<file path="config.mk">
export PLATFORM = asap7
export DESIGN_NAME = uart_ram_writer
export DESIGN_NICKNAME = d
export VERILOG_FILES = /design/src/rtl/puf_pkg.sv /design/src/rtl/rx_timeout_counter.sv /design/src/rtl/uart_ram_writer.sv
export SDC_FILE = /design/constraint.sdc
export NUM_CORES = 1
export LEC_CHECK = 0
export BUFFER_PORTS_ARGS = -buffer_cell BUFx3_ASAP7_75t_R
export CAP_MARGIN = 20
export CELL_PAD_IN_SITES_DETAIL_PLACEMENT = 0
export CELL_PAD_IN_SITES_GLOBAL_PLACEMENT = 2
export CORE_ASPECT_RATIO = 0.9
export CORE_MARGIN = 1.2
export CORE_UTILIZATION = 43
export CORNER = WC
export CTS_BUF_LIST = BUFx4_ASAP7_75t_R BUFx8_ASAP7_75t_R
export DETAILED_ROUTE_END_ITERATION = 8
export GPL_TIMING_DRIVEN = 0
export PLACE_DENSITY = 0.9
export SYNTH_ARGS = -nofsm -noshare
export SYNTH_HDL_FRONTEND = slang
export SYNTH_HIERARCHICAL = 1
export SYNTH_MINIMUM_KEEP_SIZE = 0
export SYNTH_SLANG_ARGS = --single-unit
</file>
<file path="constraint.sdc">
# times in ps, capacitances in fF
create_clock -name clk -period 890 [get_ports clk]
set_input_delay 178 -clock clk [delete_from_list [all_inputs] [get_ports clk]]
set_output_delay 178 -clock clk [all_outputs]
set_load 2 [all_outputs]
</file>
<file path="src/rtl/puf_pkg.sv">
// Shared constants and state encoding for the PUF UART readout/writer paths.
// Holds the command/response bytes, the payload length and the writer FSM states.
package puf_pkg;

  localparam int unsigned PUF_BYTES = 16384;
  localparam int unsigned TIMEOUT_W = 24;

  localparam logic [7:0] CMD_READ  = 8'h73;  // 's'
  localparam logic [7:0] CMD_WRITE = 8'h77;  // 'w'
  localparam logic [7:0] ACK_BYTE  = 8'h6B;  // 'k'
  localparam logic [7:0] NAK_BYTE  = 8'h6E;  // 'n'

  typedef enum logic [2:0] {
    S_IDLE      = 3'd0,
    S_RECV_LO   = 3'd1,
    S_RECV_HI   = 3'd2,
    S_WRITE     = 3'd3,
    S_SEND_RESP = 3'd4,
    S_WAIT_TX   = 3'd5
  } wr_state_e;

endpackage

</file>
<file path="src/rtl/rx_timeout_counter.sv">
// Inter-byte idle counter. Counts enabled cycles, clears on request and
// saturates at TIMEOUT_CYCLES, where expired stays high until cleared.
// Ports: clk, rst (async, active-high), enable, clear -> expired (registered).
module rx_timeout_counter
  import puf_pkg::*;
#(
  parameter int unsigned TIMEOUT_CYCLES = 12000000
) (
  input  logic clk,
  input  logic rst,
  input  logic enable,
  input  logic clear,
  output logic expired
);

  localparam logic [TIMEOUT_W-1:0] LIMIT = TIMEOUT_W'(TIMEOUT_CYCLES);

  logic [TIMEOUT_W-1:0] count;
  logic [TIMEOUT_W-1:0] count_next;

  // Clear wins over counting; counting stops at the limit.
  always_comb begin
    count_next = count;
    if (clear) begin
      count_next = '0;
    end else if (enable && (count != LIMIT)) begin
      count_next = count + TIMEOUT_W'(1);
    end
  end

  always_ff @(posedge clk or posedge rst) begin
    if (rst) begin
      count   <= '0;
      expired <= 1'b0;
    end else begin
      count   <= count_next;
      expired <= (count_next == LIMIT);
    end
  end

endmodule

</file>
<file path="src/rtl/uart_ram_writer.sv">
// Receives a 'w' command plus NUM_BYTES payload bytes from the UART, packs byte
// pairs little-endian into 16-bit words, writes them to combined_ram and answers
// with ACK, or NAK if the host goes silent for TIMEOUT_CYCLES mid-transfer.
// Ports: clk, rst (async, active-high); uart_rx_ready/uart_data_from_rx (rx
// byte strobe); uart_tx_ready, uart_data_to_tx, uart_tx_enable (response);
// ram_waddr/ram_wdata/ram_we/ram_wmask (RAM write port); busy, done (status).
module uart_ram_writer #(
  parameter int unsigned NUM_BYTES      = puf_pkg::PUF_BYTES,
  parameter int unsigned ADDR_W         = 13,
  parameter int unsigned TIMEOUT_CYCLES = 12000000,
  parameter logic [7:0]  CMD_WRITE      = puf_pkg::CMD_WRITE,
  parameter logic [7:0]  ACK_BYTE       = puf_pkg::ACK_BYTE,
  parameter logic [7:0]  NAK_BYTE       = puf_pkg::NAK_BYTE
) (
  input  logic              clk,
  input  logic              rst,
  input  logic              uart_rx_ready,
  input  logic [7:0]        uart_data_from_rx,
  input  logic              uart_tx_ready,
  output logic [7:0]        uart_data_to_tx,
  output logic              uart_tx_enable,
  output logic [ADDR_W-1:0] ram_waddr,
  output logic [15:0]       ram_wdata,
  output logic              ram_we,
  output logic [15:0]       ram_wmask,
  output logic              busy,
  output logic              done
);

  // One extra bit so the index can hold NUM_BYTES itself.
  localparam int unsigned      IDX_W   = $clog2(NUM_BYTES) + 1;
  localparam logic [IDX_W-1:0] IDX_END = IDX_W'(NUM_BYTES);

  puf_pkg::wr_state_e state;
  puf_pkg::wr_state_e state_next;

  logic [IDX_W-1:0]  idx;
  logic [IDX_W-1:0]  idx_next;
  logic [IDX_W-1:0]  idx_adv;
  logic [15:0]       wdata_next;
  logic [ADDR_W-1:0] waddr_next;
  logic [7:0]        tx_data_next;
  logic              we_next;
  logic              tx_en_next;
  logic              done_next;
  logic              busy_next;
  logic              first_wait;
  logic              first_wait_next;
  logic              recv_phase;
  logic              rx_expired;

  assign ram_wmask  = '0;
  assign recv_phase = (state == puf_pkg::S_RECV_LO) || (state == puf_pkg::S_RECV_HI);

  // Idle timer only runs while waiting for payload; every received byte restarts it.
  rx_timeout_counter #(
    .TIMEOUT_CYCLES(TIMEOUT_CYCLES)
  ) u_rx_timeout (
    .clk    (clk),
    .rst    (rst),
    .enable (recv_phase),
    .clear  (uart_rx_ready || !recv_phase),
    .expired(rx_expired)
  );

  always_ff @(posedge clk or posedge rst) begin
    if (rst) begin
      state <= puf_pkg::S_IDLE;
    end else begin
      state <= state_next;
    end
  end

  // Next state plus next values of every registered output.
  always_comb begin
    state_next      = state;
    idx_next        = idx;
    wdata_next      = ram_wdata;
    waddr_next      = ram_waddr;
    tx_data_next    = uart_data_to_tx;
    we_next         = 1'b0;
    tx_en_next      = 1'b0;
    done_next       = 1'b0;
    first_wait_next = 1'b0;
    idx_adv         = idx + IDX_W'(2);

    unique case (state)
      puf_pkg::S_IDLE: begin
        if (uart_rx_ready && (uart_data_from_rx == CMD_WRITE)) begin
          idx_next   = '0;
          state_next = puf_pkg::S_RECV_LO;
        end
      end

      puf_pkg::S_RECV_LO: begin
        if (uart_rx_ready) begin
          wdata_next[7:0] = uart_data_from_rx;
          state_next      = puf_pkg::S_RECV_HI;
        end else if (rx_expired) begin
          tx_data_next = NAK_BYTE;
          state_next   = puf_pkg::S_SEND_RESP;
        end
      end

      // The write strobe and address are registered on entry to WRITE.
      puf_pkg::S_RECV_HI: begin
        if (uart_rx_ready) begin
          wdata_next[15:8] = uart_data_from_rx;
          we_next          = 1'b1;
          waddr_next       = ADDR_W'(idx >> 1);
          state_next       = puf_pkg::S_WRITE;
        end else if (rx_expired) begin
          tx_data_next = NAK_BYTE;
          state_next   = puf_pkg::S_SEND_RESP;
        end
      end

      // A byte arriving during the write cycle is the next low byte.
      puf_pkg::S_WRITE: begin
        idx_next = idx_adv;
        if (idx_adv == IDX_END) begin
          tx_data_next = ACK_BYTE;
          state_next   = puf_pkg::S_SEND_RESP;
        end else if (uart_rx_ready) begin
          wdata_next[7:0] = uart_data_from_rx;
          state_next      = puf_pkg::S_RECV_HI;
        end else begin
          state_next = puf_pkg::S_RECV_LO;
        end
      end

      // Strobe is raised for one cycle while still in SEND_RESP, then we move on.
      puf_pkg::S_SEND_RESP: begin
        if (uart_tx_enable) begin
          first_wait_next = 1'b1;
          state_next      = puf_pkg::S_WAIT_TX;
        end else if (uart_tx_ready) begin
          tx_en_next = 1'b1;
        end
      end

      // Transmitter ready is stale in the first cycle after the strobe.
      puf_pkg::S_WAIT_TX: begin
        if (!first_wait && uart_tx_ready) begin
          done_next  = 1'b1;
          state_next = puf_pkg::S_IDLE;
        end
      end

      default: state_next = puf_pkg::S_IDLE;
    endcase

    busy_next = (state_next != puf_pkg::S_IDLE);
  end

  always_ff @(posedge clk or posedge rst) begin
    if (rst) begin
      idx             <= '0;
      ram_wdata       <= '0;
      ram_waddr       <= '0;
      ram_we          <= 1'b0;
      uart_data_to_tx <= '0;
      uart_tx_enable  <= 1'b0;
      done            <= 1'b0;
      busy            <= 1'b0;
      first_wait      <= 1'b0;
    end else begin
      idx             <= idx_next;
      ram_wdata       <= wdata_next;
      ram_waddr       <= waddr_next;
      ram_we          <= we_next;
      uart_data_to_tx <= tx_data_next;
      uart_tx_enable  <= tx_en_next;
      done            <= done_next;
      busy            <= busy_next;
      first_wait      <= first_wait_next;
    end
  end

endmodule

</file>
==> impl.org, run 1 <==
** Clocking
- The H-tree was split into 3 levels.
- Once the clock tree was built, the setup fixing pass inserted 0 buffers.
- Post-CTS repair changed the size of 0 cells.
- Buffer cell driving the clock tree root :: BUFx4
- Number of buffers inserted by hold repair at cts :: 0
- Clock insertion delay at the later pin of the skew report :: 93 ps
- For this design, the sink count on the clock tree is 79.
- CTS tree :: done
- Number of buffers created by CTS :: 9
- Max Buffers Root-to-Sink :: 2
- Clock Pin Slew Worst Setup and Hold Paths :: 34 ps

** Synth
- Cells after synthesis :: 442
- For this run, the register share of the synthesized area comes to 0.483.
- Number of storage elements in the synthesis netlist :: 79
- Synth Cell Area :: 62.0 um^2
- Leading register cell type out of synthesis :: DFFASRHQNx1
- For this run, the number of Yosys warnings is 33.
- Counting distinct cell types in the post-synthesis netlist gives 35.
- After synthesis, the share of flip-flops with an asynchronous set or reset is 1.00.
- Mean area per synthesized cell :: 0.140 um^2

** Finish
- Total of fill cells in the finished design :: 761
- The number of antenna diodes in the final layout is 0.
- Growth of design area from synthesis to finish :: 21.2%
- At the end of the flow, the number of nets in the layout was 612.
- The multi-input combinational cells in the finished layout cover a total of 25.3 um^2.
- In the final layout, flip-flops and latches occupy 29.9 um^2.
- Ratio of cells with drive above 1 in the final layout :: 0.310
- Leading cell types in the layout, fill and taps excluded :: 79 x DFFASRHQNx1, 79 x TIEHIx1, 66 x INVx1

** STA
- Subtracting the final worst setup slack from the clock period gives 677 ps.
- Static timing analysis puts the maximum clock frequency at 1.48 GHz.
- Adding up every negative setup slack in the final design gives 0 ps.
- Final number of setup-violating endpoints :: 0
- RSZ-0062 raised after global routing :: false
- Dividing the final minimum period by the clock period gives 0.761.
- Between clock sinks in the finished design, the worst skew comes to 6.33 ps.
- The total count of hold-check failures in the final report came to 0.
- The final number of max-transition violations is 0.
- At the pin with the least slew margin, the transition time is 137 ps.
- In this run the tightest slew margin relative to its limit is 0.572.

** Power
- Clock share of power :: 0.168
- Power spread over the standard cell area amounts to 3960 nW/um^2.
- The share of total power dissipated in sequential elements is 0.359.
- Across the VDD grid, the largest voltage drop is 1.58 mV.
- Of the total power, the share spent switching nets is 0.368.
- Cell leakage power :: 751 nW
- Reported net switching power :: 0.110 mW
- Of the total power, combinational logic draws 0.474.
- After layout, the design draws a total of 0.297 mW.
- The internal power of the cells totals 0.187 mW.

** Die
- Die X-Extent :: 15.1 um
- The floorplan has 41 rows.
- Initial core utilization :: 0.445
- The floorplan step defined a die boundary enclosing 208 um^2.
- Chip Height :: 13.8 um
- 69 I/O pins were placed.
- Core outline area :: 139 um^2

** Worst setup path
- The slowest stage of the critical path belongs to the cell DFFASRHQNx1.
- Arrival time reported for the critical path endpoint :: 743 ps
- The signal on the critical path passes through XOR2x2, NAND2x1, INVx1, INVx1, OR3x2, BUFx6f, OR3x1, XOR2x2, AND2x2, AND4x1, AND4x2.
- Largest fanout on the critical path :: 10
- The worst setup path is captured at a register.
- Required time of the critical path :: 956 ps
- The largest single stage delay on the critical path is 133 ps.
- STA classifies the critical path startpoint as a register.
- The setup path with the least slack is of type reg2reg.

** Detailed routing
- Via count of the routed design :: 4386
- Number of iterations in the first detailed-routing pass :: 4
- Total Routed Length :: 1.20 mm
- Routed WL per cell :: 1.75 um
- Dividing the detail-routed via count by the number of cells gives 6.39.
- Routed Antenna Nets :: 0
- The first routing iteration left 123 violations.
- After detailed routing, the number of remaining DRC violations is 0.

** Place
- Total of buffers placed on input and output ports :: 50
- The wire-length estimate of the detail-placed layout is 903 um.
- At the end of routability-driven placement, the weighted congestion stood at 0.526.

** GRT
- First-pass GRT wire length :: 2.00 mm
- Across every metal layer, demand over resource in global routing totals 0.0732.
- Maximum number of pins on one net before global-route repair :: 29
- Total global routing overflow :: 0
- The via count of the first global-routing pass is 3961.

** Min path
- Worst hold-check path type :: reg2reg

** Status
- The flow ran to the end, and the final reports show no timing, DRC or antenna violations.

** Job
- Across the run, the number of max-cap violations was 0.
## flip-flops by register name (all words and copies together) (netlist names)
name and cells:
busy 1, uart_tx_enable 1, done 1, first_wait 1, u_rx_timeout/expired 1, ram_we 1
u_rx_timeout/count 24, state 3, ram_wdata 16, ram_waddr 13, idx 14, uart_data_to_tx 3
## power by group through the flow
stage / Clock, mW / Combinational [mW] / Sequential (mW)
floorplan: 0 / 0.106 / 0.107
global placement: 0 / 0.140 / 0.109
detailed placement: 0 / 0.142 / 0.109
CTS: 0.0509 / 0.142 / 0.107
global route: 0.0535 / 0.150 / 0.108
finish: 0.0499 / 0.141 / 0.107
## worst paths after layout
kind | startpoint | endpoint | slack [ps] | cells past startpoint
setup / recovery | state[1] | u_rx_timeout/expired | 213 | 11
hold / removal | uart_data_to_tx[5] | uart_data_to_tx[5] | 82 | 1
setup reg to reg | state[1] | u_rx_timeout/expired | 213 | 11
hold reg to reg | uart_data_to_tx[5] | uart_data_to_tx[5] | 82 | 1
max in group asynchronous | rst | idx[12] | 665 | 3
min in group asynchronous | rst | ram_wdata[1] | 107 | 2
## stage by stage
stage,util,area [um^2],worst slack [ps],std cells,hold slack (ps)
global placement,0.523,72.8,222,668,82.0
floorplan,-,66.1,268,536,77.8
CTS,0.539,75.1,215,686,82.7
finish,0.539,75.1,213,686,82.3
detailed placement,0.528,73.5,221,671,82.3
global route,0.539,75.1,198,686,87.3
## routing by layer
layer / global-route usage / vias to the layer above / wire, um
M1: - / 1651 / -
M4: 0.0224 / 47 / 101
M2: 0.181 / 2442 / 503
M3: 0.133 / 246 / 556
M6: 0 / 0 / 0
M5: 0.0257 / 0 / 37
M7: 0 / - / 0
## final cells by class
type	count	share of cell area
Sequential cell	79	0.399
Multi-Input combinational cell	248	0.337
Clock inverter	3	0.00291
Buffer	44	0.0476
Clock buffer	12	0.0183
Tap cell	82	0.0319
Timing Repair Buffer	53	0.0664
Tie cell	97	0.0565
Inverter	68	0.0404
## critical path, delay by kind of cell (launching register included)
family	cells	cell delay, ps
XOR/XNOR	2	123
buffers and inverters	3	112
AND/OR/NAND/NOR	6	280
flip-flops	1	133
## Yosys cell counts (all sizes together) (2+ instances only)
cell / count / area, um^2
AO221: 2 / 0.292
NAND2: 40 / 3.50
TIEHI: 2 / 0.0875
OR3: 25 / 2.22
OA21: 36 / 3.67
INV: 68 / 3.00
OR4: 22 / 2.29
OR5: 4 / 0.467
NOR2: 21 / 1.84
AND3: 13 / 1.15
NOR3: 2 / 0.321
OAI21: 10 / 1.17
OA211: 3 / 0.350
AO32: 2 / 0.233
AO21: 24 / 2.10
XNOR2: 10 / 1.63
BUF: 44 / 3.57
AOI21: 3 / 0.350
AND2: 6 / 0.525
AND4: 12 / 1.24
OR2: 4 / 0.350
DFFASRHQN: 79 / 29.9
XOR2: 5 / 0.802
## logic make-up (layout without fill, tap and decap cells)
logic type,after synthesis,in the layout,share of synthesized area
compound gates,83,83,0.140
xor+xnor,15,15,0.0393
buf+inv,112,180,0.106
flops,79,79,0.483
other cells,3,97,0.00212
simple gates,150,150,0.229
No activity file was read; power rests on OpenSTA's default activity.
==> inputs of run 2 (changes only) <==
--- a/config.mk
+++ b/config.mk
@@ -11,12 +11,12 @@
 export CELL_PAD_IN_SITES_GLOBAL_PLACEMENT = 2
 export CORE_ASPECT_RATIO = 0.9
 export CORE_MARGIN = 1.2
-export CORE_UTILIZATION = 43
+export CORE_UTILIZATION = 40
 export CORNER = WC
 export CTS_BUF_LIST = BUFx4_ASAP7_75t_R BUFx8_ASAP7_75t_R
 export DETAILED_ROUTE_END_ITERATION = 8
 export GPL_TIMING_DRIVEN = 0
-export PLACE_DENSITY = 0.9
+export PLACE_DENSITY = 0.85
 export SYNTH_ARGS = -nofsm -noshare
 export SYNTH_HDL_FRONTEND = slang
 export SYNTH_HIERARCHICAL = 1
==> constraint.sdc (replaced) <==
# times in ps, capacitances in fF
create_clock -name clk -period 670 [get_ports clk]
set_input_delay 134 -clock clk [delete_from_list [all_inputs] [get_ports clk]]
set_output_delay 134 -clock clk [all_outputs]
set_load 2 [all_outputs]
==> run 2 against run 1 <==
Against the previous run: register-to-register slack got worse by 190 ps; largest cell class unchanged; global-route usage fell by 0.49 points; cell count rose by 1.0%.
==> impl.org, run 2 (synthesis results as in run 1) <==
** Status
- Run status :: finished clean

** Power
- The worst-case IR drop observed on VDD is 2.00 mV.
- Pwr per Cell Area :: 5240 nW/um^2
- Cell leakage power :: 759 nW
- Overall power of the completed layout :: 0.396 mW

** Detailed routing
- Detailed routing placed a total of 575 um of wire on M3.
- For this block, the initial DRC count from the detailed router was 100.
- Using the TritonRoute via totals, the vias-per-cell ratio works out to 6.06.
- In the routed design, unresolved DRC markers number 0.
- Routed length on M4 :: 61 um
- After detailed routing, the total wire length is 1.17 mm.
- After detailed routing, the average wire length per cell comes to 1.69 um.
- M2 wire length :: 499 um
- The detail route stage leaves a number of antenna-violating nets equal to 0.
- Via count of the routed design :: 4203
- Before antenna repair, the detailed router went through 4 iterations.

** GRT
- Via count of the first global-routing pass :: 4048
- The first global-routing pass estimated 1.96 mm of wire.
- Global routing usage summed across all routing layers :: 0.0684
- Global routing finished with a remaining overflow of 0.
- Entering global routing, the biggest net connects 29 pins.

** Finish
- Max FFs per register :: 24
- In the final layout, the registers with the most flip-flops are u_rx_timeout/count x24, ram_wdata x16, idx x14.
- Total of fill cells in the finished design :: 850
- Final cell count without fillers :: 693
- Growth of design area from synthesis to finish :: 22.0%
- The number of antenna diodes in the final layout is 0.
- Top reg by flops :: u_rx_timeout/count
- The library cells used most frequently in the layout, excluding fill and tap cells, are 79 x DFFASRHQNx1, 79 x TIEHIx1, 64 x INVx1.
- Of the cells placed in the final design, the portion with a size suffix greater than 1 is 0.316.
- Post-layout nets :: 614

** Place
- Total of buffers placed on input and output ports :: 50
- Post-detailed-placement half-perimeter wirelength :: 900 um
- Routability congestion estimate from global placement :: 0.524
- Placed Instances :: 676
- Prior to clock tree synthesis, the placed netlist has a worst setup slack of -5.76 ps.

** STA
- After routing, the total negative slack on setup checks comes to 0 ps.
- Min setup slack post-route :: 23.1 ps
- The routed design could run at a clock period as short as 647 ps.
- Worst clock skew on the final layout :: 6.80 ps
- Headroom to the max-slew limit came out at 0.673.
- Peak Freq :: 1.55 GHz
- Max-slew violation total from the final report :: 0
- Period utilisation layout :: 0.965
- Final number of setup-violating endpoints :: 0
- Number of failing hold endpoints at the final stage :: 0
- RSZ-0062 raised after global routing :: false
- Measured slew at the worst slew-check pin :: 105 ps

** Die
- Initial core utilization :: 0.408
- The die is 15.5 um wide.
- For this design the top-level I/O count stands at 69.
- The initialized floorplan defines 43 standard-cell rows.
- After floorplanning, the core was sized to cover 152 um^2.
- Chip Height :: 14.2 um
- The die covers 220 um^2.

** Worst setup path
- On the worst path, the slowest cell contributes a delay of 91 ps.
- Launching instance or port of the critical path :: state[0]
- Buffers plus inverters on the worst setup path :: 4
- Kind of launch point of the worst setup path :: register
- Arrival time reported for the critical path endpoint :: 713 ps
- Critical path type :: reg2reg
- Traced cell by cell, the critical path runs through BUFx3, XOR2x2, NAND2x1, INVx2, INVx2, OR3x2, BUFx6f, OR3x1, XOR2x2, AND2x2, AND4x1, AND4x2.
- Startpoint of the worst register-to-register path :: state[0]
- Required time of the critical path :: 736 ps
- Family with the most delay on the worst path :: simple AND/OR/NAND/NOR gates
- In this run the worst path has a maximum fanout of 10.
- Standard cell with the maximum stage delay on the critical path :: DFFASRHQNx1
- Kind of capture point of the worst setup path :: register

** Clocking
- Max Buffers Root-to-Sink :: 2
- H-tree depth :: 3
- CTS placed an instance of BUFx4 at the clock tree root.
- Clock tree synthesis inserted a total of 9 buffers.
- CTS tree :: done
- The clock reaches the later pin of the worst-skew pair after 95 ps.
- The tree built by TritonCTS fans out to 79 sinks.
- Clock Pin Slew Worst Setup and Hold Paths :: 39 ps

** Job
- Across the run, the number of max-cap violations was 0.

** Min path
- Worst hold-check path type :: in2async
==> run 2: cell types whose count changed in the layout (fill, tap and decap cells not counted) <==
cell	change
INVx1	-2
BUFx16f	+1
INVx3	+1
BUFx3	+1
INVx6	+1
INVx2	+1
BUFx8	-2
INVx5	+2
==> run 2: metal layers <==
| metal | vias to the layer above | global-route usage | part of all wire |
|---|---|---|---|
| M7 | - | 0 | 0 |
| M6 | 0 | 0 | 0 |
| M5 | 0 | 0.0187 | 0.032 |
| M4 | 42 | 0.0236 | 0.052 |
| M3 | 153 | 0.138 | 0.49 |
| M2 | 2352 | 0.154 | 0.43 |
| M1 | 1656 | - | - |
==> run 2: final timing paths <==
path                                           to  slack, ps  depth (start not counted)
min in group clk                   uart_tx_enable         62                          2
hold reg to reg                uart_data_to_tx[5]         81                          1
setup / recovery             u_rx_timeout/expired         23                         12
setup reg to reg             u_rx_timeout/expired         23                         12
hold / removal                 uart_data_to_tx[2]         36                          2
max in group asynchronous  u_rx_timeout/count[21]        521                          3
==> run 2: timing repair <==
action | 4_1_cts | 5_1_grt
resized for setup | 1 | 2
pin swaps | 0 | 0
endpoints found under the setup margin | 1 | 1
hold buffers | 0 | 0
setup buffers | 1 | 0
==> run 2: final cells by class <==
type,instances,area (um^2),share of cell area
Buffer,44,3.59,0.0474
Clock buffer,10,1.02,0.0135
Clock inverter,6,0.554,0.00733
Inverter,68,3.06,0.0405
Multi-Input combinational cell,248,25.3,0.335
Sequential cell,79,29.9,0.396
Tap cell,86,2.51,0.0332
Tie cell,97,4.24,0.0561
Timing Repair Buffer,55,5.38,0.0712
==> run 2: worst register-to-register path: cells and delay by family (launching register included) <==
family	cells	stage delay [ps]
buf+inv	4	139
simple gates	6	280
flops	1	91
xor+xnor	2	109
==> run 2: through the flow <==
| stage | util | hold WS (ps) | area [um^2] |
|---|---|---|---|
| 3_5_place_dp | 0.487 | 82.5 | 73.9 |
| 3_3_place_gp | 0.481 | 81.7 | 73.0 |
| 5_1_grt | 0.498 | 27.3 | 75.6 |
| 6_report | 0.498 | 35.5 | 75.6 |
| 2_1_floorplan | - | 77.8 | 66.1 |
| 4_1_cts | 0.498 | 32.2 | 75.6 |
==> run 2: report_power, final <==
part | internal (mW) | switching, mW
logic | 0.0931 | 0.0968
registers | 0.126 | 0.0135
clock network | 0.0250 | 0.0404
